This design was run with modified .lib files in place of the original ASAP7 PDK's. Gate delays, capacitances and power were changed (see the excerpt below), so these are not the results of the original ASAP7. The PDK's .lef, .gds and wire RC files are unchanged.

--- config.mk ---
export PLATFORM = asap7
export DESIGN_NAME = awg_param_ctrl
export DESIGN_NICKNAME = d
export VERILOG_FILES = /design/src/rtl/awg_param_ctrl_pkg.sv /design/src/rtl/awg_param_ctrl_key_debounce.sv /design/src/rtl/awg_param_ctrl.sv
export SDC_FILE = /design/constraint.sdc
export NUM_CORES = 1
export LEC_CHECK = 0
export CORE_UTILIZATION = 60
export CORNER = WC
export CTS_CLUSTER_SIZE = 16
export DETAILED_ROUTE_END_ITERATION = 6
export DONT_BUFFER_PORTS = 1
export GPL_ROUTABILITY_DRIVEN = 0
export GPL_TIMING_DRIVEN = 0
export PLACE_DENSITY = 0.77
export REMOVE_ABC_BUFFERS = 1
export SLEW_MARGIN = 0
export SYNTH_ARGS = -nofsm -noshare
export SYNTH_HDL_FRONTEND = slang
export SYNTH_SLANG_ARGS = --single-unit
export WC_NLDM_LIB_FILES = /design/modified/asap7sc7p5t_AO_RVT_SS_nldm_211120.lib /design/modified/asap7sc7p5t_INVBUF_RVT_SS_nldm_220122.lib /design/modified/asap7sc7p5t_OA_RVT_SS_nldm_211120.lib /design/modified/asap7sc7p5t_SIMPLE_RVT_SS_nldm_211120.lib /design/modified/asap7sc7p5t_SEQ_RVT_SS_nldm_220123.lib
--- constraint.sdc ---
# times in ps, capacitances in fF
create_clock -name clk -period 1283 [get_ports clk]
set_clock_uncertainty 5 [all_clocks]
set_input_delay 192.45 -clock clk [delete_from_list [all_inputs] [get_ports clk]]
set_output_delay 192.45 -clock clk [all_outputs]
set_load 3 [all_outputs]
--- src/rtl/awg_param_ctrl_pkg.sv ---
// Shared field encoding, amplitude bounds and reset defaults for the AWG
// front-panel controller and the waveform generators it feeds.
package awg_pkg;

    typedef enum logic [1:0] {
        FIELD_FREQ  = 2'd0,
        FIELD_AMP   = 2'd1,
        FIELD_PHASE = 2'd2
    } field_e;

    localparam logic [2:0]  AMP_MIN          = 3'd1;
    localparam logic [2:0]  AMP_MAX          = 3'd7;
    localparam logic [2:0]  AMP_RST          = 3'd1;
    localparam logic [11:0] FREQ_RST_DEFAULT = 12'd64;
    localparam logic [7:0]  PHASE_RST        = 8'd0;

    // FREQ -> AMP -> PHASE -> FREQ; the unused code 3 also returns to FREQ.
    function automatic field_e nextField(input field_e f);
        case (f)
            FIELD_FREQ:  return FIELD_AMP;
            FIELD_AMP:   return FIELD_PHASE;
            default:     return FIELD_FREQ;
        endcase
    endfunction

endpackage

--- src/rtl/awg_param_ctrl_key_debounce.sv ---
// One push-button path: 2-flop synchroniser, stable-count filter and a
// one-cycle pulse on the debounced rising edge.
module key_debounce #(
    parameter int DEBOUNCE_CYCLES = 500000
) (
    input  logic clk,
    input  logic rst,
    input  logic i_key,
    output logic o_level,
    output logic o_pulse
);

    localparam int CW = (DEBOUNCE_CYCLES < 2) ? 1 : $clog2(DEBOUNCE_CYCLES + 1);
    localparam logic [CW-1:0] CNT_LAST = CW'(DEBOUNCE_CYCLES - 1);

    logic          r_sync0;
    logic          r_sync1;
    logic          r_level;
    logic          r_levelDly;
    logic [CW-1:0] r_cnt;

    // Level flips on the DEBOUNCE_CYCLES-th consecutive cycle of disagreement.
    always_ff @(posedge clk or posedge rst) begin
        if (rst) begin
            r_sync0    <= 1'b0;
            r_sync1    <= 1'b0;
            r_level    <= 1'b0;
            r_levelDly <= 1'b0;
            r_cnt      <= '0;
        end else begin
            r_sync0    <= i_key;
            r_sync1    <= r_sync0;
            r_levelDly <= r_level;
            if (r_sync1 != r_level) begin
                if (r_cnt == CNT_LAST) begin
                    r_level <= r_sync1;
                    r_cnt   <= '0;
                end else begin
                    r_cnt <= r_cnt + 1'b1;
                end
            end else begin
                r_cnt <= '0;
            end
        end
    end

    assign o_level = r_level;
    assign o_pulse = r_level & ~r_levelDly;

endmodule

--- src/rtl/awg_param_ctrl.sv ---
// Front-panel parameter controller: debounced keys drive a field FSM that
// updates freq/amp/phase and toggles the generator enable.
// Optional key auto-repeat is built when AWG_AUTO_REPEAT_EN is defined.
module awg_param_ctrl
    import awg_pkg::*;
#(
    parameter int          DEBOUNCE_CYCLES = 500000,
    parameter logic [11:0] FREQ_STEP       = 12'd16,
    parameter logic [11:0] FREQ_MIN        = 12'd16,
    parameter logic [11:0] FREQ_MAX        = 12'd4080,
    parameter logic [7:0]  PHASE_STEP      = 8'd16,
    parameter logic [11:0] FREQ_RST        = FREQ_RST_DEFAULT
) (
    input  logic        clk,
    input  logic        rst,
    input  logic        key_mode,
    input  logic        key_up,
    input  logic        key_down,
    input  logic        key_en,
    output logic [11:0] state_freq,
    output logic [2:0]  state_amp,
    output logic [7:0]  state_phase,
    output logic        wave_en,
    output logic [1:0]  cur_field
);

    logic w_modeLevel, w_upLevel, w_downLevel, w_enLevel;
    logic w_modePulse, w_upPulse, w_downPulse, w_enPulse;
    logic w_rptUp, w_rptDown;
    logic w_up, w_down;

    key_debounce #(.DEBOUNCE_CYCLES(DEBOUNCE_CYCLES)) u_keyMode (
        .clk(clk), .rst(rst), .i_key(key_mode), .o_level(w_modeLevel), .o_pulse(w_modePulse));
    key_debounce #(.DEBOUNCE_CYCLES(DEBOUNCE_CYCLES)) u_keyUp (
        .clk(clk), .rst(rst), .i_key(key_up), .o_level(w_upLevel), .o_pulse(w_upPulse));
    key_debounce #(.DEBOUNCE_CYCLES(DEBOUNCE_CYCLES)) u_keyDown (
        .clk(clk), .rst(rst), .i_key(key_down), .o_level(w_downLevel), .o_pulse(w_downPulse));
    key_debounce #(.DEBOUNCE_CYCLES(DEBOUNCE_CYCLES)) u_keyEn (
        .clk(clk), .rst(rst), .i_key(key_en), .o_level(w_enLevel), .o_pulse(w_enPulse));

`ifdef AWG_AUTO_REPEAT_EN
    localparam int RW = $clog2(32 * DEBOUNCE_CYCLES + 1);
    localparam logic [RW-1:0] RPT_FIRST = RW'(32 * DEBOUNCE_CYCLES - 1);
    localparam logic [RW-1:0] RPT_NEXT  = RW'(8 * DEBOUNCE_CYCLES - 1);

    logic [RW-1:0] r_rptCnt;
    logic          r_rptFirst;
    logic          w_rptHold;
    logic          w_rptFire;

    assign w_rptHold = w_upLevel | w_downLevel;
    assign w_rptFire = w_rptHold && (r_rptCnt == (r_rptFirst ? RPT_FIRST : RPT_NEXT));

    // A fresh press or a mode step restarts the long initial delay.
    always_ff @(posedge clk or posedge rst) begin
        if (rst) begin
            r_rptCnt   <= '0;
            r_rptFirst <= 1'b1;
        end else if (!w_rptHold || w_modePulse || w_upPulse || w_downPulse) begin
            r_rptCnt   <= '0;
            r_rptFirst <= 1'b1;
        end else if (w_rptFire) begin
            r_rptCnt   <= '0;
            r_rptFirst <= 1'b0;
        end else begin
            r_rptCnt <= r_rptCnt + 1'b1;
        end
    end

    assign w_rptUp   = w_rptFire & w_upLevel;
    assign w_rptDown = w_rptFire & w_downLevel;
`else
    assign w_rptUp   = 1'b0;
    assign w_rptDown = 1'b0;
`endif

    assign w_up   = w_upPulse | w_rptUp;
    assign w_down = w_downPulse | w_rptDown;

    field_e      r_field;
    logic [11:0] r_freq;
    logic [2:0]  r_amp;
    logic [7:0]  r_phase;
    logic        r_waveEn;

    // 13-bit arithmetic keeps the saturation compare free of wrap-around.
    logic [12:0] w_freqUp13, w_freqDn13;
    logic [11:0] w_freqInc, w_freqDec;
    logic [2:0]  w_ampInc, w_ampDec;

    assign w_freqUp13 = {1'b0, r_freq} + {1'b0, FREQ_STEP};
    assign w_freqDn13 = {1'b0, r_freq} - {1'b0, FREQ_STEP};
    assign w_freqInc  = (w_freqUp13 > {1'b0, FREQ_MAX}) ? FREQ_MAX : w_freqUp13[11:0];
    assign w_freqDec  = (w_freqDn13[12] || (w_freqDn13 < {1'b0, FREQ_MIN})) ? FREQ_MIN : w_freqDn13[11:0];
    assign w_ampInc   = (r_amp >= AMP_MAX) ? AMP_MAX : r_amp + 3'd1;
    assign w_ampDec   = (r_amp <= AMP_MIN) ? AMP_MIN : r_amp - 3'd1;

    // A mode step wins over any adjust; opposing up/down cancel out.
    always_ff @(posedge clk or posedge rst) begin
        if (rst) begin
            r_field  <= FIELD_FREQ;
            r_freq   <= FREQ_RST;
            r_amp    <= AMP_RST;
            r_phase  <= PHASE_RST;
            r_waveEn <= 1'b0;
        end else begin
            if (w_enPulse) begin
                r_waveEn <= ~r_waveEn;
            end
            if (w_modePulse) begin
                r_field <= nextField(r_field);
            end else if (w_up ^ w_down) begin
                case (r_field)
                    FIELD_FREQ:  r_freq  <= w_up ? w_freqInc : w_freqDec;
                    FIELD_AMP:   r_amp   <= w_up ? w_ampInc : w_ampDec;
                    FIELD_PHASE: r_phase <= w_up ? r_phase + PHASE_STEP : r_phase - PHASE_STEP;
                    default:     r_field <= FIELD_FREQ;
                endcase
            end
        end
    end

    assign state_freq  = r_freq;
    assign state_amp   = r_amp;
    assign state_phase = r_phase;
    assign wave_en     = r_waveEn;
    assign cur_field   = r_field;

endmodule

--- asap7_excerpts/config.mk ---
# Excerpt of asap7/config.mk
# A value set with ?= is a default, which the design's own settings replace.
export DONT_USE_CELLS          = *x1p*_ASAP7* *xp*_ASAP7*
export DONT_USE_CELLS          += SDF* ICG*
export MIN_ROUTING_LAYER       ?= M2
export MIN_CLK_ROUTING_LAYER   ?= M4
export MAX_ROUTING_LAYER       ?= M7
--- asap7_excerpts/tech.lef ---
# Excerpt of asap7/lef/asap7_tech_1x_201209.lef
LAYER M2
  TYPE ROUTING ;
  DIRECTION HORIZONTAL ;
  WIDTH 0.018 ;
  PITCH 0.045 0.036 ;
END M2
LAYER M3
  TYPE ROUTING ;
  DIRECTION VERTICAL ;
  PITCH 0.036 ;
  WIDTH 0.018 ;
END M3
LAYER M4
  TYPE ROUTING ;
  DIRECTION HORIZONTAL ;
  PITCH 0.048 ;
  WIDTH 0.024 ;
END M4
LAYER M5
  TYPE ROUTING ;
  DIRECTION VERTICAL ;
  PITCH 0.048 ;
  WIDTH 0.024 ;
END M5
LAYER M6
  TYPE ROUTING ;
  DIRECTION HORIZONTAL ;
  PITCH 0.064 ;
  WIDTH 0.032 ;
END M6
LAYER M7
  TYPE ROUTING ;
  DIRECTION VERTICAL ;
  PITCH 0.064 ;
  WIDTH 0.032 ;
  TYPE ROUTING ;
  DIRECTION VERTICAL ;
END M7
# Excerpt of asap7/lef/asap7sc7p5t_28_R_1x_220121a.lef
SITE asap7sc7p5t
  CLASS CORE ;
  SIZE 0.054 BY 0.270 ;
END asap7sc7p5t
--- asap7_excerpts/setRC.tcl ---
# Excerpt of asap7/setRC.tcl
# Resistance in kohm and capacitance in fF, per um of wire. Final timing uses extracted values instead.
set_layer_rc -layer M2 -resistance 4.62311E-02 -capacitance 1.84542E-01
set_layer_rc -layer M3 -resistance 3.63251E-02 -capacitance 1.53955E-01
set_layer_rc -layer M4 -resistance 2.03083E-02 -capacitance 1.89434E-01
set_layer_rc -layer M5 -resistance 1.93005E-02 -capacitance 1.71593E-01
set_layer_rc -layer M6 -resistance 1.18619E-02 -capacitance 1.76146E-01
set_layer_rc -layer M7 -resistance 1.25311E-02 -capacitance 1.47030E-01
set_wire_rc -signal -resistance 3.23151E-02 -capacitance 1.73323E-01
set_wire_rc -clock -resistance 5.13971E-02 -capacitance 1.44549E-01
--- asap7_excerpts/modified/cells.lib ---
/* Modified .lib (not the original ASAP7 values) */
/* An excerpt, not the whole library; the values are the modified ones that the flow read. It holds,
   for a selection of cell families, the type with the most instances after synthesis of run 1. Some
   cells of the worst setup path after synthesis of run 1 are included. Delay tables are given for
   some arcs of that path, cut to the rows and columns near its slews and loads. The other tables
   are samples, cut to their first index points. Units and nominal conditions, the same in each
   file, are given once. Other cells, attributes and tables are omitted. */
/* /design/modified/asap7sc7p5t_AO_RVT_SS_nldm_211120.lib (modified) */
library (asap7sc7p5t_AO_RVT_SS_nldm_211120) {
  delay_model : table_lookup;
  capacitive_load_unit (1,ff);
  leakage_power_unit : "1pW";
  time_unit : "1ps";
  voltage_unit : "1V";
  nom_voltage : 0.63;
  lu_table_template (delay_template_7x7_x1) {
    variable_1 : input_net_transition;
    variable_2 : total_output_net_capacitance;
  }
  cell (AO21x1_ASAP7_75t_R) {
    area : 0.08748;
    leakage_power () {
      value : 1643.44;
    }
    pin (Y) {
      direction : output;
      function : "(A1 * A2) + (B)";
      timing () {
        related_pin : "A1";
        timing_sense : positive_unate;
        timing_type : combinational;
        cell_rise (delay_template_7x7_x1) {
          index_1 ("5, 10");
          index_2 ("0.72, 1.44, 2.88");
          values ( \
            "20.1149, 24.3952, 32.2813", \
            "21.1443, 25.4271, 33.312" \
          );
        }
      }
    }
    pin (A1) {
      direction : input;
      capacitance : 0.391025;
      rise_capacitance : 0.391025;
      fall_capacitance : 0.385366;
    }
    pin (A2) {
      direction : input;
      capacitance : 0.401472;
      rise_capacitance : 0.401291;
      fall_capacitance : 0.401472;
    }
    pin (B) {
      direction : input;
      capacitance : 0.402147;
      rise_capacitance : 0.399259;
      fall_capacitance : 0.402147;
    }
  }
}
/* /design/modified/asap7sc7p5t_INVBUF_RVT_SS_nldm_220122.lib (modified) */
library (asap7sc7p5t_INVBUF_RVT_SS_nldm_211120) {
  lu_table_template (delay_template_7x7_x1) {
    variable_1 : input_net_transition;
    variable_2 : total_output_net_capacitance;
  }
  power_lut_template (power_template_7x7_x1) {
    variable_1 : input_transition_time;
    variable_2 : total_output_net_capacitance;
  }
  cell (BUFx2_ASAP7_75t_R) {
    area : 0.0729;
    leakage_power () {
      value : 1659.59;
    }
    pin (Y) {
      direction : output;
      function : "A";
      internal_power () {
        related_pin : "A";
        rise_power (power_template_7x7_x1) {
          index_1 ("5, 10, 20");
          index_2 ("1.44, 2.88, 5.76");
          values ( \
            "0.14515, 0.151761, 0.156935", \
            "0.143143, 0.149533, 0.154762", \
            "0.138729, 0.144143, 0.149664" \
          );
        }
      }
    }
    pin (A) {
      direction : input;
      capacitance : 0.582475;
      rise_capacitance : 0.582475;
      fall_capacitance : 0.582331;
    }
  }
  cell (BUFx3_ASAP7_75t_R) {
    area : 0.08748;
    pin (Y) {
      direction : output;
      function : "A";
      timing () {
        related_pin : "A";
        timing_sense : positive_unate;
        timing_type : combinational;
        cell_fall (delay_template_7x7_x1) {
          index_1 ("20, 40");
          index_2 ("2.88, 5.76");
          values ( \
            "49.2102, 57.5217", \
            "59.3929, 67.7357" \
          );
        }
      }
    }
    pin (A) {
      direction : input;
      capacitance : 0.675863;
      rise_capacitance : 0.675804;
      fall_capacitance : 0.675863;
    }
  }
  cell (INVx1_ASAP7_75t_R) {
    area : 0.04374;
    leakage_power () {
      value : 848.59;
    }
    pin (Y) {
      direction : output;
      function : "!A";
      timing () {
        related_pin : "A";
        timing_sense : negative_unate;
        timing_type : combinational;
        cell_rise (delay_template_7x7_x1) {
          index_1 ("5, 10, 20");
          index_2 ("0.72, 1.44");
          values ( \
            "11.029, 16.2319", \
            "12.9931, 18.2319", \
            "16.8831, 22.232" \
          );
        }
      }
    }
    pin (A) {
      direction : input;
      capacitance : 0.636643;
      rise_capacitance : 0.636643;
      fall_capacitance : 0.635923;
    }
  }
}
/* /design/modified/asap7sc7p5t_OA_RVT_SS_nldm_211120.lib (modified) */
library (asap7sc7p5t_OA_RVT_SS_nldm_211120) {
  lu_table_template (delay_template_7x7_x1) {
    variable_1 : input_net_transition;
    variable_2 : total_output_net_capacitance;
  }
  cell (OAI21x1_ASAP7_75t_R) {
    area : 0.11664;
    leakage_power () {
      value : 1355.54;
    }
    pin (Y) {
      direction : output;
      function : "(!A1 * !A2) + (!B)";
      timing () {
        related_pin : "A1";
        timing_sense : negative_unate;
        timing_type : combinational;
        cell_rise (delay_template_7x7_x1) {
          index_1 ("5, 10, 20");
          index_2 ("0.72, 1.44, 2.88");
          values ( \
            "14.961, 19.5904, 28.7071", \
            "16.3577, 20.9651, 30.1474", \
            "19.3529, 23.972, 33.171" \
          );
        }
      }
    }
    pin (A1) {
      direction : input;
      capacitance : 0.98711;
      rise_capacitance : 0.98711;
      fall_capacitance : 0.977741;
    }
    pin (A2) {
      direction : input;
      capacitance : 0.839392;
      rise_capacitance : 0.839392;
      fall_capacitance : 0.837599;
    }
    pin (B) {
      direction : input;
      capacitance : 1.12086;
      rise_capacitance : 1.11997;
      fall_capacitance : 1.12086;
    }
  }
}
/* /design/modified/asap7sc7p5t_SIMPLE_RVT_SS_nldm_211120.lib (modified) */
library (asap7sc7p5t_SIMPLE_RVT_SS_nldm_211120) {
  lu_table_template (delay_template_7x7_x1) {
    variable_1 : input_net_transition;
    variable_2 : total_output_net_capacitance;
  }
  power_lut_template (power_template_7x7_x1) {
    variable_1 : input_transition_time;
    variable_2 : total_output_net_capacitance;
  }
  cell (AND3x1_ASAP7_75t_R) {
    area : 0.08748;
    leakage_power () {
      value : 1100.69;
    }
    pin (Y) {
      direction : output;
      function : "(A * B * C)";
      timing () {
        related_pin : "B";
        timing_sense : positive_unate;
        timing_type : combinational;
        cell_rise (delay_template_7x7_x1) {
          index_1 ("20, 40, 80");
          index_2 ("0.72, 1.44, 2.88");
          values ( \
            "36.9878, 42.8037, 52.9561", \
            "41.6584, 47.4428, 57.579", \
            "49.226, 55.2546, 65.6248" \
          );
        }
      }
      internal_power () {
        related_pin : "C";
        rise_power (power_template_7x7_x1) {
          index_1 ("5, 10, 20");
          index_2 ("0.72, 1.44");
          values ( \
            "0.0678476, 0.0703689", \
            "0.0662285, 0.0686937", \
            "0.063973, 0.0662821" \
          );
        }
      }
    }
    pin (A) {
      direction : input;
      capacitance : 0.433448;
      rise_capacitance : 0.432166;
      fall_capacitance : 0.433448;
    }
    pin (B) {
      direction : input;
      capacitance : 0.403795;
      rise_capacitance : 0.403795;
      fall_capacitance : 0.396567;
    }
    pin (C) {
      direction : input;
      capacitance : 0.403171;
      rise_capacitance : 0.403171;
      fall_capacitance : 0.394547;
    }
  }
  cell (FAx1_ASAP7_75t_R) {
    area : 0.20412;
    leakage_power () {
      value : 2126.81;
    }
    pin (CON) {
      direction : output;
      function : "(!A * !B) + (!A * !CI) + (!B * !CI)";
      timing () {
        related_pin : "A";
        timing_sense : negative_unate;
        timing_type : combinational;
        cell_rise (delay_template_7x7_x1) {
          index_1 ("5, 10");
          index_2 ("0.72, 1.44, 2.88");
          values ( \
            "25.5412, 33.7121, 49.9166", \
            "27.0332, 35.229, 51.4723" \
          );
        }
      }
    }
    pin (SN) {
      direction : output;
      function : "(A * B * !CI) + (A * !B * CI) + (!A * B * CI) + (!A * !B * !CI)";
    }
    pin (A) {
      direction : input;
      capacitance : 1.42921;
      rise_capacitance : 1.42921;
      fall_capacitance : 1.4264;
    }
    pin (B) {
      direction : input;
      capacitance : 1.5638;
      rise_capacitance : 1.56294;
      fall_capacitance : 1.5638;
    }
    pin (CI) {
      direction : input;
      capacitance : 1.18668;
      rise_capacitance : 1.18277;
      fall_capacitance : 1.18668;
    }
  }
  cell (NAND2x1_ASAP7_75t_R) {
    area : 0.08748;
    leakage_power () {
      value : 683.333;
    }
    pin (Y) {
      direction : output;
      function : "(!A) + (!B)";
      timing () {
        related_pin : "B";
        timing_sense : negative_unate;
        timing_type : combinational;
        cell_rise (delay_template_7x7_x1) {
          index_1 ("20, 40");
          index_2 ("0.72, 1.44");
          values ( \
            "22.6369, 28.7924", \
            "29.8061, 37.9101" \
          );
        }
      }
    }
    pin (A) {
      direction : input;
      capacitance : 0.712172;
      rise_capacitance : 0.712172;
      fall_capacitance : 0.687163;
    }
    pin (B) {
      direction : input;
      capacitance : 0.711822;
      rise_capacitance : 0.711751;
      fall_capacitance : 0.711822;
    }
  }
  cell (NOR2x1_ASAP7_75t_R) {
    area : 0.08748;
    leakage_power () {
      value : 1731.24;
    }
    pin (Y) {
      direction : output;
      function : "(!A * !B)";
      timing () {
        related_pin : "A";
        timing_sense : negative_unate;
        timing_type : combinational;
        cell_rise (delay_template_7x7_x1) {
          index_1 ("5, 10, 20");
          index_2 ("0.72, 1.44, 2.88");
          values ( \
            "20.6382, 27.5203, 41.1344", \
            "23.0537, 29.9869, 43.6569", \
            "27.2353, 34.2203, 47.9735" \
          );
        }
      }
    }
    pin (A) {
      direction : input;
      capacitance : 0.864989;
      rise_capacitance : 0.840045;
      fall_capacitance : 0.864989;
    }
    pin (B) {
      direction : input;
      capacitance : 0.879202;
      rise_capacitance : 0.879202;
      fall_capacitance : 0.877617;
    }
  }
  cell (OR3x1_ASAP7_75t_R) {
    area : 0.08748;
    leakage_power () {
      value : 985.427;
    }
    pin (Y) {
      direction : output;
      function : "(A) + (B) + (C)";
    }
    pin (A) {
      direction : input;
      capacitance : 0.422868;
      rise_capacitance : 0.422868;
      fall_capacitance : 0.422298;
    }
    pin (B) {
      direction : input;
      capacitance : 0.393395;
      rise_capacitance : 0.388318;
      fall_capacitance : 0.393395;
    }
    pin (C) {
      direction : input;
      capacitance : 0.393796;
      rise_capacitance : 0.386917;
      fall_capacitance : 0.393796;
    }
  }
  cell (OR4x1_ASAP7_75t_R) {
    area : 0.10206;
    pin (Y) {
      direction : output;
      function : "(A) + (B) + (C) + (D)";
      timing () {
        related_pin : "B";
        timing_sense : positive_unate;
        timing_type : combinational;
        cell_fall (delay_template_7x7_x1) {
          index_1 ("10, 20, 40, 80");
          index_2 ("2.88, 5.76, 11.52");
          values ( \
            "81.4992, 100.73, 134.767", \
            "83.5577, 102.783, 136.784", \
            "88.1719, 107.422, 141.407", \
            "97.4461, 116.722, 150.852" \
          );
        }
      }
    }
    pin (A) {
      direction : input;
      capacitance : 0.426571;
      rise_capacitance : 0.426571;
      fall_capacitance : 0.424401;
    }
    pin (B) {
      direction : input;
      capacitance : 0.392608;
      rise_capacitance : 0.38768;
      fall_capacitance : 0.392608;
    }
    pin (C) {
      direction : input;
      capacitance : 0.389507;
      rise_capacitance : 0.383419;
      fall_capacitance : 0.389507;
    }
    pin (D) {
      direction : input;
      capacitance : 0.404208;
      rise_capacitance : 0.396774;
      fall_capacitance : 0.404208;
    }
  }
  cell (OR5x1_ASAP7_75t_R) {
    area : 0.11664;
    pin (Y) {
      direction : output;
      function : "(A) + (B) + (C) + (D) + (E)";
      timing () {
        related_pin : "E";
        timing_sense : positive_unate;
        timing_type : combinational;
        cell_fall (delay_template_7x7_x1) {
          index_1 ("40, 80");
          index_2 ("0.72, 1.44");
          values ( \
            "88.3162, 96.4554", \
            "94.2686, 102.377" \
          );
        }
      }
    }
    pin (A) {
      direction : input;
      capacitance : 0.371955;
      rise_capacitance : 0.371955;
      fall_capacitance : 0.370352;
    }
    pin (B) {
      direction : input;
      capacitance : 0.334749;
      rise_capacitance : 0.329947;
      fall_capacitance : 0.334749;
    }
    pin (C) {
      direction : input;
      capacitance : 0.333559;
      rise_capacitance : 0.327309;
      fall_capacitance : 0.333559;
    }
    pin (D) {
      direction : input;
      capacitance : 0.334545;
      rise_capacitance : 0.327182;
      fall_capacitance : 0.334545;
    }
    pin (E) {
      direction : input;
      capacitance : 0.363186;
      rise_capacitance : 0.355062;
      fall_capacitance : 0.363186;
    }
  }
  cell (TIEHIx1_ASAP7_75t_R) {
    area : 0.04374;
    leakage_power () {
      value : 0.835105;
    }
    pin (H) {
      direction : output;
      function : "1";
    }
  }
  cell (XOR2x2_ASAP7_75t_R) {
    area : 0.16038;
    leakage_power () {
      value : 3291.53;
    }
    pin (Y) {
      direction : output;
      function : "(A * !B) + (!A * B)";
      timing () {
        related_pin : "A";
        timing_sense : positive_unate;
        timing_type : combinational;
        when : "!B";
        cell_rise (delay_template_7x7_x1) {
          index_1 ("5, 10, 20");
          index_2 ("1.44, 2.88");
          values ( \
            "35.6363, 42.2231", \
            "37.2076, 43.7803", \
            "39.9145, 46.487" \
          );
        }
      }
    }
    pin (A) {
      direction : input;
      capacitance : 0.711694;
      rise_capacitance : 0.658146;
      fall_capacitance : 0.711694;
    }
    pin (B) {
      direction : input;
      capacitance : 0.756971;
      rise_capacitance : 0.756971;
      fall_capacitance : 0.750248;
    }
  }
}
/* /design/modified/asap7sc7p5t_SEQ_RVT_SS_nldm_220123.lib (modified) */
library (asap7sc7p5t_SEQ_RVT_SS_nldm_220123) {
  lu_table_template (delay_template_7x7) {
    variable_1 : input_net_transition;
    variable_2 : total_output_net_capacitance;
  }
  power_lut_template (passive_power_template_7x1) {
    variable_1 : input_transition_time;
  }
  cell (DFFASRHQNx1_ASAP7_75t_R) {
    area : 0.37908;
    leakage_power () {
      value : 2522.77;
    }
    pin (QN) {
      direction : output;
      function : "IQN";
      timing () {
        related_pin : "CLK";
        timing_sense : non_unate;
        timing_type : rising_edge;
        cell_fall (delay_template_7x7) {
          index_1 ("5, 10, 20");
          index_2 ("0.72, 1.44, 2.88");
          values ( \
            "114.09, 127.372, 147.529", \
            "116.692, 130.003, 150.165", \
            "121.948, 135.226, 155.395" \
          );
        }
      }
    }
    pin (CLK) {
      direction : input;
      capacitance : 0.399263;
      rise_capacitance : 0.399263;
      fall_capacitance : 0.398724;
      internal_power () {
        when : "(!D * !RESETN * !SETN * !QN)";
        rise_power (passive_power_template_7x1) {
          index_1 ("5, 10");
          values ( \
            "0.18255, 0.181199" \
          );
        }
      }
    }
    pin (D) {
      direction : input;
      capacitance : 0.485586;
      rise_capacitance : 0.485586;
      fall_capacitance : 0.479958;
    }
    pin (RESETN) {
      direction : input;
      capacitance : 0.647703;
      rise_capacitance : 0.647703;
      fall_capacitance : 0.644981;
    }
    pin (SETN) {
      direction : input;
      capacitance : 0.944297;
      rise_capacitance : 0.944297;
      fall_capacitance : 0.943828;
    }
    ff (IQN,IQNN) {
      clear : "!SETN";
      clocked_on : "CLK";
      next_state : "!D";
      preset : "!RESETN";
    }
  }
}
(results with the modified .lib)
# The excerpt's cells in the synthesized netlist of run 1
# synth_cell_usage
cell_type	count	total_area_um2
DFFASRHQNx1	110	41.699
BUFx2	79	5.759
AND3x1	68	5.949
NAND2x1	61	5.336
INVx1	55	2.406
OR3x1	34	2.974
OR4x1	25	2.552
OAI21x1	15	1.750
XOR2x2	14	2.245
OR5x1	11	1.283
AO21x1	11	0.962
NOR2x1	10	0.875
BUFx3	8	0.700
FAx1	1	0.204
TIEHIx1	1	0.044
other types (19)	111	12.058
all cells	614	86.795

# Slew, load and delay along the worst setup path after synthesis of run 1
# OpenSTA, ideal clock, no wires.
# synth_launch
kind	reg-to-reg
launch_clock_arrival_ps	0.0
# synth_arcs
cell_type	arc	edges	input_transition_ps	load_cap_fF	arc_delay_ps	out_arrival_ps
DFFASRHQNx1	CLK->QN	rise->fall	0.0	2.83	144.2	144.2
OR5x1	A->Y	fall->fall	84.6	0.68	86.4	230.5
BUFx3	A->Y	fall->fall	30.5	3.65	56.8	287.3
OR4x1	B->Y	fall->fall	29.4	3.05	86.9	374.2
OR5x1	E->Y	fall->fall	53.4	1.11	94.7	468.9
NAND2x1	B->Y	fall->rise	36.2	0.40	25.0	493.9
AND3x1	B->Y	rise->rise	36.2	0.68	40.4	534.3
BUFx3	A->Y	rise->rise	19.7	0.49	36.1	570.4
# synth_path_end
arrival_ps	570.4
t_required_ps	1229.4
path_slack_ps	658.9

(results with the modified .lib)
==> results of run 1 <==
-- worst max-delay path: stages, from the launching register on --
cell         delay (ps)
DFFASRHQNx1         176
INVx2                39
NAND2x1              78
INVx1               105
FAx1                 73
XNOR2x2              77
AND2x2               31
XNOR2x2              45
-- kinds of logic after synthesis --
logic type / after synthesis / synth area share
compound gates: 62 / 0.0803
fa+ha+maj: 1 / 0.00235
flops: 110 / 0.480
buf+inv: 143 / 0.103
other cells: 2 / 0.00101
xor+xnor: 27 / 0.0499
simple gates: 269 / 0.283
-- worst max-delay path by stage --
stage,depth (start not counted),start,endpoint
final,7,u_keyUp.o_level$_DFFE_PP0P_,state_phase[6]$_DFFE_PP0P_
after detailed placement,7,u_keyUp.o_level$_DFFE_PP0P_,state_phase[6]$_DFFE_PP0P_
after floorplan,1,rst,state_amp[0]$_DFFE_PP1P_
after global routing,7,u_keyUp.o_level$_DFFE_PP0P_,state_phase[6]$_DFFE_PP0P_
after CTS,7,u_keyUp.o_level$_DFFE_PP0P_,state_phase[6]$_DFFE_PP0P_
after global placement,1,rst,state_amp[0]$_DFFE_PP1P_
-- layout make-up --
class / instances / area (µm²)
inverter: 56 / 2.51
timing repair buffer: 8 / 1.33
multi-input combinational: 359 / 36.1
tap: 88 / 2.57
tie: 118 / 5.16
sequential: 110 / 41.7
clock buffer: 9 / 0.919
fill: 745 / 51.7
clock inverter: 6 / 0.423
-- Yosys cell counts, drive strengths merged --
master and number:
BUF 87, AOI21 6, INV 56, NOR2 10, OR2 17, XNOR2 13
TIEHI 1, AO22 2, DFFASRHQN 110, OR5 11, AO32 3, OAI22 2
OAI21 15, AO221 1, OA211 5, OA21 14, AND4 11, AND5 2
AND2 28, AOI221 1, OR3 34, NAND3 1, XOR2 14, NOR3 1
OR4 25, TIELO 1, AND3 68, OA22 1, NAND2 61, AO21 11
FA 1, AO33 1
-- per-layer routing --
metal  share of wire  global-route usage  routed length [µm]  vias to the layer above
M1                 -                   -                   -                     1975
M2              0.38               0.183                 488                     3007
M3              0.51               0.166                 652                      278
M4             0.082              0.0215                 104                       28
M5             0.021              0.0236                  27                        0
M6                 0                   0                   0                        0
M7                 0                   0                   0                        -
-- flip-flops by register name, indices dropped and copies added, names as in the netlist, 2 cells and up --
register         cells
u_keyDown.r_cnt     19
u_keyEn.r_cnt       19
u_keyMode.r_cnt     19
u_keyUp.r_cnt       19
state_freq           8
state_phase          4
state_amp            3
cur_field            2
-- power breakdown --
| group | internal (mW) | switching (mW) |
|---|---|---|
| clock network | 0.0122 | 0.0241 |
| logic | 0.00213 | 0.00486 |
| registers | 0.0397 | 0.000937 |
| total | 0.0540 | 0.0299 |
-- stage by stage --
| step | setup slack, ps | hold slack [ps] | total power [mW] |
|---|---|---|---|
| 3_3_place_gp | 106 | 93.0 | 0.0484 |
| 5_1_grt | 588 | 4.42 | 0.0882 |
| 4_1_cts | 617 | 13.9 | 0.0852 |
| 6_report | 616 | 21.0 | 0.0846 |
| 3_5_place_dp | 631 | 94.4 | 0.0493 |
| 2_1_floorplan | 325 | 90.9 | 0.0478 |
-- timing repair --
action	in CTS	in global routing
setup endpoints to repair	0	0
hold endpoints to repair	19	0
hold buffers	5	0
resized for setup	0	0
==> flow_summary_export.csv, run 1 <==
group,metric,value,unit
clocking,cts.clk_slew.worst_paths,65,ps
timing,max_freq,1500,MHz
route,wl_per_cell,1.69,µm
grt,track_usage,0.0806,
floorplanning,rows,44,
final_layout,fin_cells,754,
timing,layout_min_cycle_time,667,ps
clocking,clock_path_buffers,2,
yosys,synth_cell_types,34,
route,dr.pass1.iters,3,
floorplanning,die_height,14.0,µm
final_layout,insertedDiodeCount,0,
placement,post-dp-hpwl,922,µm
min_path,worstHoldPathType,"in2reg",
route,ant_nets,0,
run,maxCapViolations,0,
min_path,hp-start,"key_mode",
setup_path,worst_setup_path_end_kind,"register",
yosys,syn_inst,614,
setup_path,critPathLaunchType,"register",
floorplanning,num_io_pins,32,
final_layout,syn_to_final_growth,4.48,%
grt,overflow,0,
final_layout,drive_gt1_frac,0.177,
yosys,synth-seq-cells,110,
placement,placed_cell_area,89.0,µm²
grt,grt_pass1_vias,4876,
yosys,ys_warn_count,1,
route,vias,5288,
min_path,hold_end,"u_keyMode.r_sync0$_DFF_PP0_",
setup_path,crit_required,1396,ps
clocking,htreeDepth,3,
route,drcViolationCount,0,
yosys,synth_top_area_frac,0.480,
clocking,clock_sinks,110,
final_layout,post-route-util,0.637,
yosys,avgSynthCellArea,0.141,µm²
placement,portBuffers,0,
power_and_ir_drop,p_leak,703,nW
timing,slew_viol_final,0,
setup_path,reg2reg_to,"state_phase[6]$_DFFE_PP0P_",
floorplanning,die_area,197,µm²
clocking,clock_latency,153,ps
timing,rsz0062_at_grt,"no",
yosys,synthTopCellsByArea,"DFFASRHQNx1, AND3x1, BUFx2",
floorplanning,initial_core_util,0.609,
setup_path,critPathMaxFanout,11,
route,routed_via_density,7.01,
status,status,"finished, final reports clean",
timing,setup_viol,0,
final_layout,final_cell_mix,"DFFASRHQNx1, TIEHIx1, AND3x1",
setup_path,crit_arrival,780,ps
clocking,cts_root_buf,"BUFx4",
grt,grt_max_degree,38,
yosys,seq_area_frac_synth,0.480,
yosys,syn_area,86.8,µm²
timing,max_slew_margin,0.481,
route,drt-initial-drc-count,186,
final_layout,final_area,90.7,µm²
clocking,cts_setup_buffers,0,
timing,fin_crit_sh,0.520,
clocking,cts_tree,"done",
floorplanning,die_x,14.0,µm
clocking,cts_buffers,9,
grt,grt_pass1_wl,2120,µm
floorplanning,core,142,µm²
timing,tightest_slew,166,ps
route,drt_wl_total,1270,µm
placement,dp_cells,734,
power_and_ir_drop,power_density,933,mW/mm²
setup_path,ff2ff_path_depth,7,
final_layout,nNetsFinal,669,
setup_path,worstReg2RegStart,"u_keyUp.o_level$_DFFE_PP0P_",
setup_path,worstSetupPathType,"reg2reg",
timing,tns,0,ps
setup_path,reg2reg_setup_slack,616,ps
timing,finalHoldViolations,0,
yosys,yosys.area.top_type,"DFFASRHQNx1",
min_path,whs_path_depth,1,
power_and_ir_drop,irDropWorstVdd,0.426,mV
Power figures use the tool's default switching activity.
==> inputs of run 2 (changes only) <==
Clock period 1283 ps to 680 ps, I/O delays scaled along.
(results with the modified .lib)
==> run 2 against run 1 <==
Against the previous run: worst hold slack lost 6.9 ps; non-clock buffer count rose by 12; critical endpoint unchanged; utilization up 0.62 points; sequential share of layout area decreased by 0.45 points; fmax up 5.8%; final area rose by 0.98%; first-iteration DRC count is 9.1% lower; via count grew 1.1%; count of clock-buffer cells in the layout unchanged; global-route usage increased by 0.062 points; sequential power increased by 88%.
==> flow_summary_export.csv, run 2 (same netlist as run 1, synthesis figures left out) <==
group,metric,value,unit
floorplanning,die_height,14.0,µm
floorplanning,core,142,µm²
placement,placed_cell_area,89.0,µm²
final_layout,final_cell_mix,"DFFASRHQNx1, TIEHIx1, AND3x1",
route,wl_m3,666,µm
floorplanning,die_x,14.0,µm
status,status,"finished, final reports clean",
grt,overflow,0,
grt,grt_pass1_wl,2140,µm
timing,layout_setup_ws,49.7,ps
route,highest_layer,"M5",
power_and_ir_drop,power_density,1750,mW/mm²
setup_path,slowest_stage,"DFFASRHQNx1",
timing,layout_min_cycle_time,630,ps
power_and_ir_drop,p_leak,714,nW
route,wl_m2,484,µm
route,drcViolationCount,0,
final_layout,nFillCells,747,
clocking,cts.clk_slew.worst_paths,66,ps
power_and_ir_drop,combPwrFrac,0.092,
route,routed_via_density,6.98,
floorplanning,num_io_pins,32,
final_layout,syn_to_final_growth,5.51,%
route,drt-initial-drc-count,169,
power_and_ir_drop,switchingPower,0.0565,mW
power_and_ir_drop,irDropWorstVdd,0.804,mV
route,wl_m4,107,µm
grt,grt_max_degree,38,
route,wl_per_cell,1.68,µm
clocking,cts_setup_buffers,0,
power_and_ir_drop,switching_share,0.354,
setup_path,crit_required,794,ps
timing,finalHoldViolations,0,
final_layout,final_area,91.6,µm²
setup_path,worstSetupPathType,"reg2reg",
placement,preCtsSetupSlack,27.7,ps
clocking,htreeDepth,3,
placement,post-dp-hpwl,922,µm
floorplanning,die_area,197,µm²
clocking,cts_root_buf,"BUFx4",
timing,slew_viol_final,0,
power_and_ir_drop,power_frac_seq,0.481,
setup_path,path_cells,"INVx2, NAND2x1, INVx2, FAx1, XNOR2x2, AND2x2, XNOR2x2",
timing,setup_viol,0,
grt,grt_pass1_vias,4913,
clocking,clock_sinks,110,
clocking,cts_tree,"done",
setup_path,crit_arrival,744,ps
setup_path,slowest_delay,177,ps
clocking,clock_path_buffers,2,
timing,rsz0062_at_grt,"no",
run,maxCapViolations,0,
route,vias,5348,
floorplanning,initial_core_util,0.609,
route,drt_wl_total,1280,µm
power_and_ir_drop,power,0.160,mW
floorplanning,rows,44,
setup_path,critPathMaxFanout,11,
final_layout,post-route-util,0.643,
power_and_ir_drop,clkPwrFrac,0.427,
grt,track_usage,0.0812,
final_layout,drive_gt1_frac,0.193,
clocking,cts_buffers,9,
route,ant_nets,0,
timing,max_freq,1590,MHz
timing,fin_crit_sh,0.927,
placement,portBuffers,0,
setup_path,worst_setup_path_end_kind,"register",
clocking,clock_latency,153,ps
min_path,worstHoldPathType,"in2reg",
final_layout,insertedDiodeCount,0,
final_layout,nNetsFinal,681,
setup_path,critPathLaunchType,"register",
route,dr.pass1.iters,4,
timing,tns,0,ps
timing,tightest_slew,161,ps
timing,max_slew_margin,0.496,
power_and_ir_drop,power.internal,0.103,mW
==> run 2: layer usage <==
metal,vias up,global-route usage
M5,0,0.0231
M7,-,0
M3,279,0.168
M1,1999,-
M6,0,0
M4,29,0.0213
M2,3041,0.185
==> run 2: per-stage QoR <==
step	hold WS (ps)	cells
after detailed placement	70.3	734
after global routing	0.603	766
final	14.2	766
after CTS	5.64	764
after global placement	70.3	731
after floorplan	70.2	643
==> run 2: layout make-up <==
| class | instances | area (µm²) | area share |
|---|---|---|---|
| Inverter | 56 | 2.52 | 0.0275 |
| Tap cell | 88 | 2.57 | 0.0280 |
| Clock inverter | 6 | 0.423 | 0.00462 |
| Tie cell | 118 | 5.16 | 0.0564 |
| Multi-Input combinational cell | 359 | 36.1 | 0.394 |
| Clock buffer | 9 | 0.919 | 0.0100 |
| Timing Repair Buffer | 20 | 2.20 | 0.0240 |
| Sequential cell | 110 | 41.7 | 0.455 |
==> run 2: what timing repair did <==
action | in CTS | in global routing
gates resized for setup | 0 | 1
endpoints found under the setup margin | 0 | 1
hold buffers | 15 | 2
endpoints found under the hold margin | 46 | 2
==> run 2: power groups by stage <==
stage / Sequential, mW / Clock, mW / Combinational [mW]
after floorplan: 0.0792 / 0 / 0.0104
after global placement: 0.0794 / 0 / 0.0114
after detailed placement: 0.0793 / 0 / 0.0131
after CTS: 0.0768 / 0.0696 / 0.0145
after global routing: 0.0769 / 0.0741 / 0.0158
final: 0.0768 / 0.0683 / 0.0147
==> run 2: worst max-delay path, delay by kind of cell (launching register included) <==
family / cells / cell delay (ps)
buffers and inverters: 2 / 114
xor gates and xnor gates: 2 / 121
adders and majority gates: 1 / 64
DFF: 1 / 177
and+or+nand+nor: 2 / 113
==> run 2: worst paths after layout <==
path                                             start  cells after the start                           end  slack (ps)
setup / recovery           u_keyUp.o_level$_DFFE_PP0P_                      7    state_phase[6]$_DFFE_PP0P_          50
max in group asynchronous                          rst                      6  u_keyMode.r_cnt[4]$_DFF_PP0_         440
hold / removal                                key_mode                      3   u_keyMode.r_sync0$_DFF_PP0_          14
setup reg to reg           u_keyUp.o_level$_DFFE_PP0P_                      7    state_phase[6]$_DFFE_PP0P_          50
hold reg to reg              u_keyUp.r_sync0$_DFF_PP0_                      1     u_keyUp.r_sync1$_DFF_PP0_          82
min in group asynchronous                          rst                      4    u_keyEn.r_cnt[2]$_DFF_PP0_          18
==> inputs of run 3 (changes only) <==
Settings changed: ABC_AREA set to 1.
Clock period 680 ps to 786 ps, I/O delays scaled along.
(results with the modified .lib)
==> run 3 against run 2 <==
Against the previous run: count of clock-buffer cells in the layout increased by 3; flip-flop and latch count stayed put; via count increased by 6.9%; sequential share of layout area is 2.9 points lower; register-to-register slack improved by 190 ps; utilization grew 1.6 points; setup slack better by 190 ps; cell count up 13%; wire length up 4.6%; total power decreased by 10%; first-iteration DRC count increased by 28%; largest cell class unchanged.
==> flow_summary_export.csv, run 3 <==
group,metric,value,unit
grt,overflow,0,
placement,portBuffers,0,
timing,max_slew_margin,0.591,
clocking,clock_sinks,110,
yosys,seq_area_frac_synth,0.463,
setup_path,crit_required,894,ps
min_path,worstHoldPathType,"in2reg",
yosys,synth_common_cells,"INVx1, DFFASRHQNx1, AND3x1, AO21x1, NOR2x1",
power_and_ir_drop,irDropWorstVdd,0.797,mV
timing,finalHoldViolations,0,
setup_path,worstReg2RegStart,"u_keyUp.o_level$_DFFE_PP0P_",
yosys,synth_cell_types,33,
timing,slew_viol_final,0,
route,drt-initial-drc-count,217,
final_layout,drive_gt1_frac,0.170,
setup_path,critPathLaunchType,"register",
route,drcViolationCount,0,
route,wl_per_cell,1.56,µm
floorplanning,die_x,14.3,µm
floorplanning,die_height,14.3,µm
yosys,yosys.area.top_type,"DFFASRHQNx1",
route,wl_m2,517,µm
yosys,async_reset_ff_frac,1.00,
status,status,"finished, final reports clean",
setup_path,slowest_stage,"DFFASRHQNx1",
grt,grt_max_degree,36,
setup_path,worst_setup_path_end_kind,"register",
clocking,cts.clk_slew.worst_paths,63,ps
placement,post-dp-hpwl,997,µm
final_layout,final_common_cell,"INVx1",
yosys,yosys.cell_count.top_type,"INVx1",
yosys,ys_warn_count,1,
yosys,synth-seq-cells,110,
timing,tightest_slew,131,ps
yosys,avgSynthCellArea,0.135,µm²
run,maxCapViolations,0,
clocking,clock_latency,154,ps
setup_path,critPathMaxFanout,12,
clocking,cts_tree,"done",
setup_path,ff2ff_path_depth,7,
yosys,syn_inst,667,
timing,setup_viol,0,
final_layout,final_cell_mix,"INVx1, DFFASRHQNx1, TIEHIx1",
grt,grt_pass1_vias,5344,
power_and_ir_drop,p_leak,840,nW
yosys,syn_area,90.0,µm²
route,dr.pass1.iters,4,
grt,track_usage,0.0828,
route,wl_m3,700,µm
yosys,synthFlopType,"DFFASRHQNx1",
setup_path,slowest_delay,161,ps
route,wl_m4,92,µm
timing,rsz0062_at_grt,"no",
setup_path,worstSetupPathType,"reg2reg",
route,drt_wl_total,1340,µm
timing,fin_crit_sh,0.700,
timing,layout_min_cycle_time,550,ps
timing,tns,0,ps
setup_path,crit_arrival,658,ps
yosys,synth_top_area_frac,0.463,
grt,grt_pass1_wl,2300,µm
clocking,htreeDepth,3,
final_layout,nNetsFinal,774,
setup_path,reg2reg_to,"state_freq[6]$_DFFE_PP1P_",
floorplanning,core,148,µm²
setup_path,reg2reg_setup_slack,236,ps
floorplanning,num_io_pins,32,
floorplanning,die_area,203,µm²
setup_path,critPathTopFamily,"flip-flops",
min_path,hold_end,"u_keyMode.r_sync0$_DFF_PP0_",
min_path,whs_path_depth,3,
clocking,clock_path_buffers,2,
route,vias,5715,
floorplanning,rows,45,
power_and_ir_drop,power_density,1470,mW/mm²
clocking,cts_root_buf,"BUFx4",
floorplanning,initial_core_util,0.607,
timing,max_freq,1820,MHz
power_and_ir_drop,power,0.144,mW
min_path,hp-start,"key_mode",
yosys,synthTopCellsByArea,"DFFASRHQNx1, AND3x1, INVx1",
final_layout,syn_to_final_growth,8.52,%
setup_path,cp_num_buf_inv,2,
setup_path,crit_start,"u_keyUp.o_level$_DFFE_PP0P_",
route,ant_nets,0,
timing,layout_setup_ws,236,ps
setup_path,path_cells,"INVx2, AND2x2, OA21x2, OA21x2, AND2x2, INVx1, AOI22x1",
placement,preCtsSetupSlack,245,ps
clocking,cts_buffers,9,
final_layout,insertedDiodeCount,0,
route,routed_via_density,6.63,
timing,timing.hold.ws,28.8,ps
-- run 3: tightest hold or removal path: cells and delay by family --
family | cells | cell delay, ps
buffers and inverters | 3 | 117
-- run 3: logic make-up (layout without fill, tap and decap cells) --
kind of cell,count (synthesis),in the layout,synth area share
simple gates,230,230,0.233
buf+inv,161,150,0.0970
compound gates,144,144,0.170
flops,110,110,0.463
xor+xnor,19,19,0.0338
other cells,2,118,0.000972
fa+ha+maj,1,1,0.00227
-- run 3: area by class of cell --
cell class,count,area [µm²]
repair buffers,18,2.06
inverters,116,5.16
fillers,787,50.6
well taps,90,2.62
flip-flops and latches,110,41.7
multi-input cells,394,39.5
tie cells,118,5.16
clock buffers,12,1.24
clock inverters,4,0.248
-- run 3: through the flow --
step	util	instance area, µm²	cells
2_1_floorplan	-	91.5	738
4_1_cts	0.659	97.7	862
3_5_place_dp	0.642	95.1	831
5_1_grt	0.659	97.7	862
6_report	0.659	97.7	862
3_3_place_gp	0.635	94.1	828
-- run 3: power breakdown --
part	internal, mW	switching (mW)	total (mW)
clock network	0.0241	0.0381	0.0622
logic	0.00504	0.00984	0.0156
registers	0.0646	0.00103	0.0657
total	0.0937	0.0490	0.144
-- run 3: per-layer routing --
metal	share of wire	up-vias	GRT usage
M1	-	2204	-
M2	0.38	3215	0.189
M3	0.52	264	0.171
M4	0.069	32	0.0172
M5	0.025	0	0.0271
M6	0	0	0
M7	0	-	0
-- run 3: worst max path at each step --
| stage | slack (ps) | cells past startpoint | to |
|---|---|---|---|
| finish | 236 | 7 | state_freq[6]$_DFFE_PP1P_ |
| global route | 216 | 7 | state_freq[5]$_DFFE_PP0P_ |
| detailed placement | 245 | 7 | state_freq[6]$_DFFE_PP1P_ |
| floorplan | -97 | 1 | state_amp[0]$_DFFE_PP1P_ |
| global placement | -305 | 1 | state_freq[6]$_DFFE_PP1P_ |
| CTS | 231 | 7 | state_freq[6]$_DFFE_PP1P_ |
-- run 3: repair_timing --
item,in CTS,in global routing
hold buffers,15,0
hold endpoints to repair,83,0
gates resized for setup,0,0
setup buffers,0,0
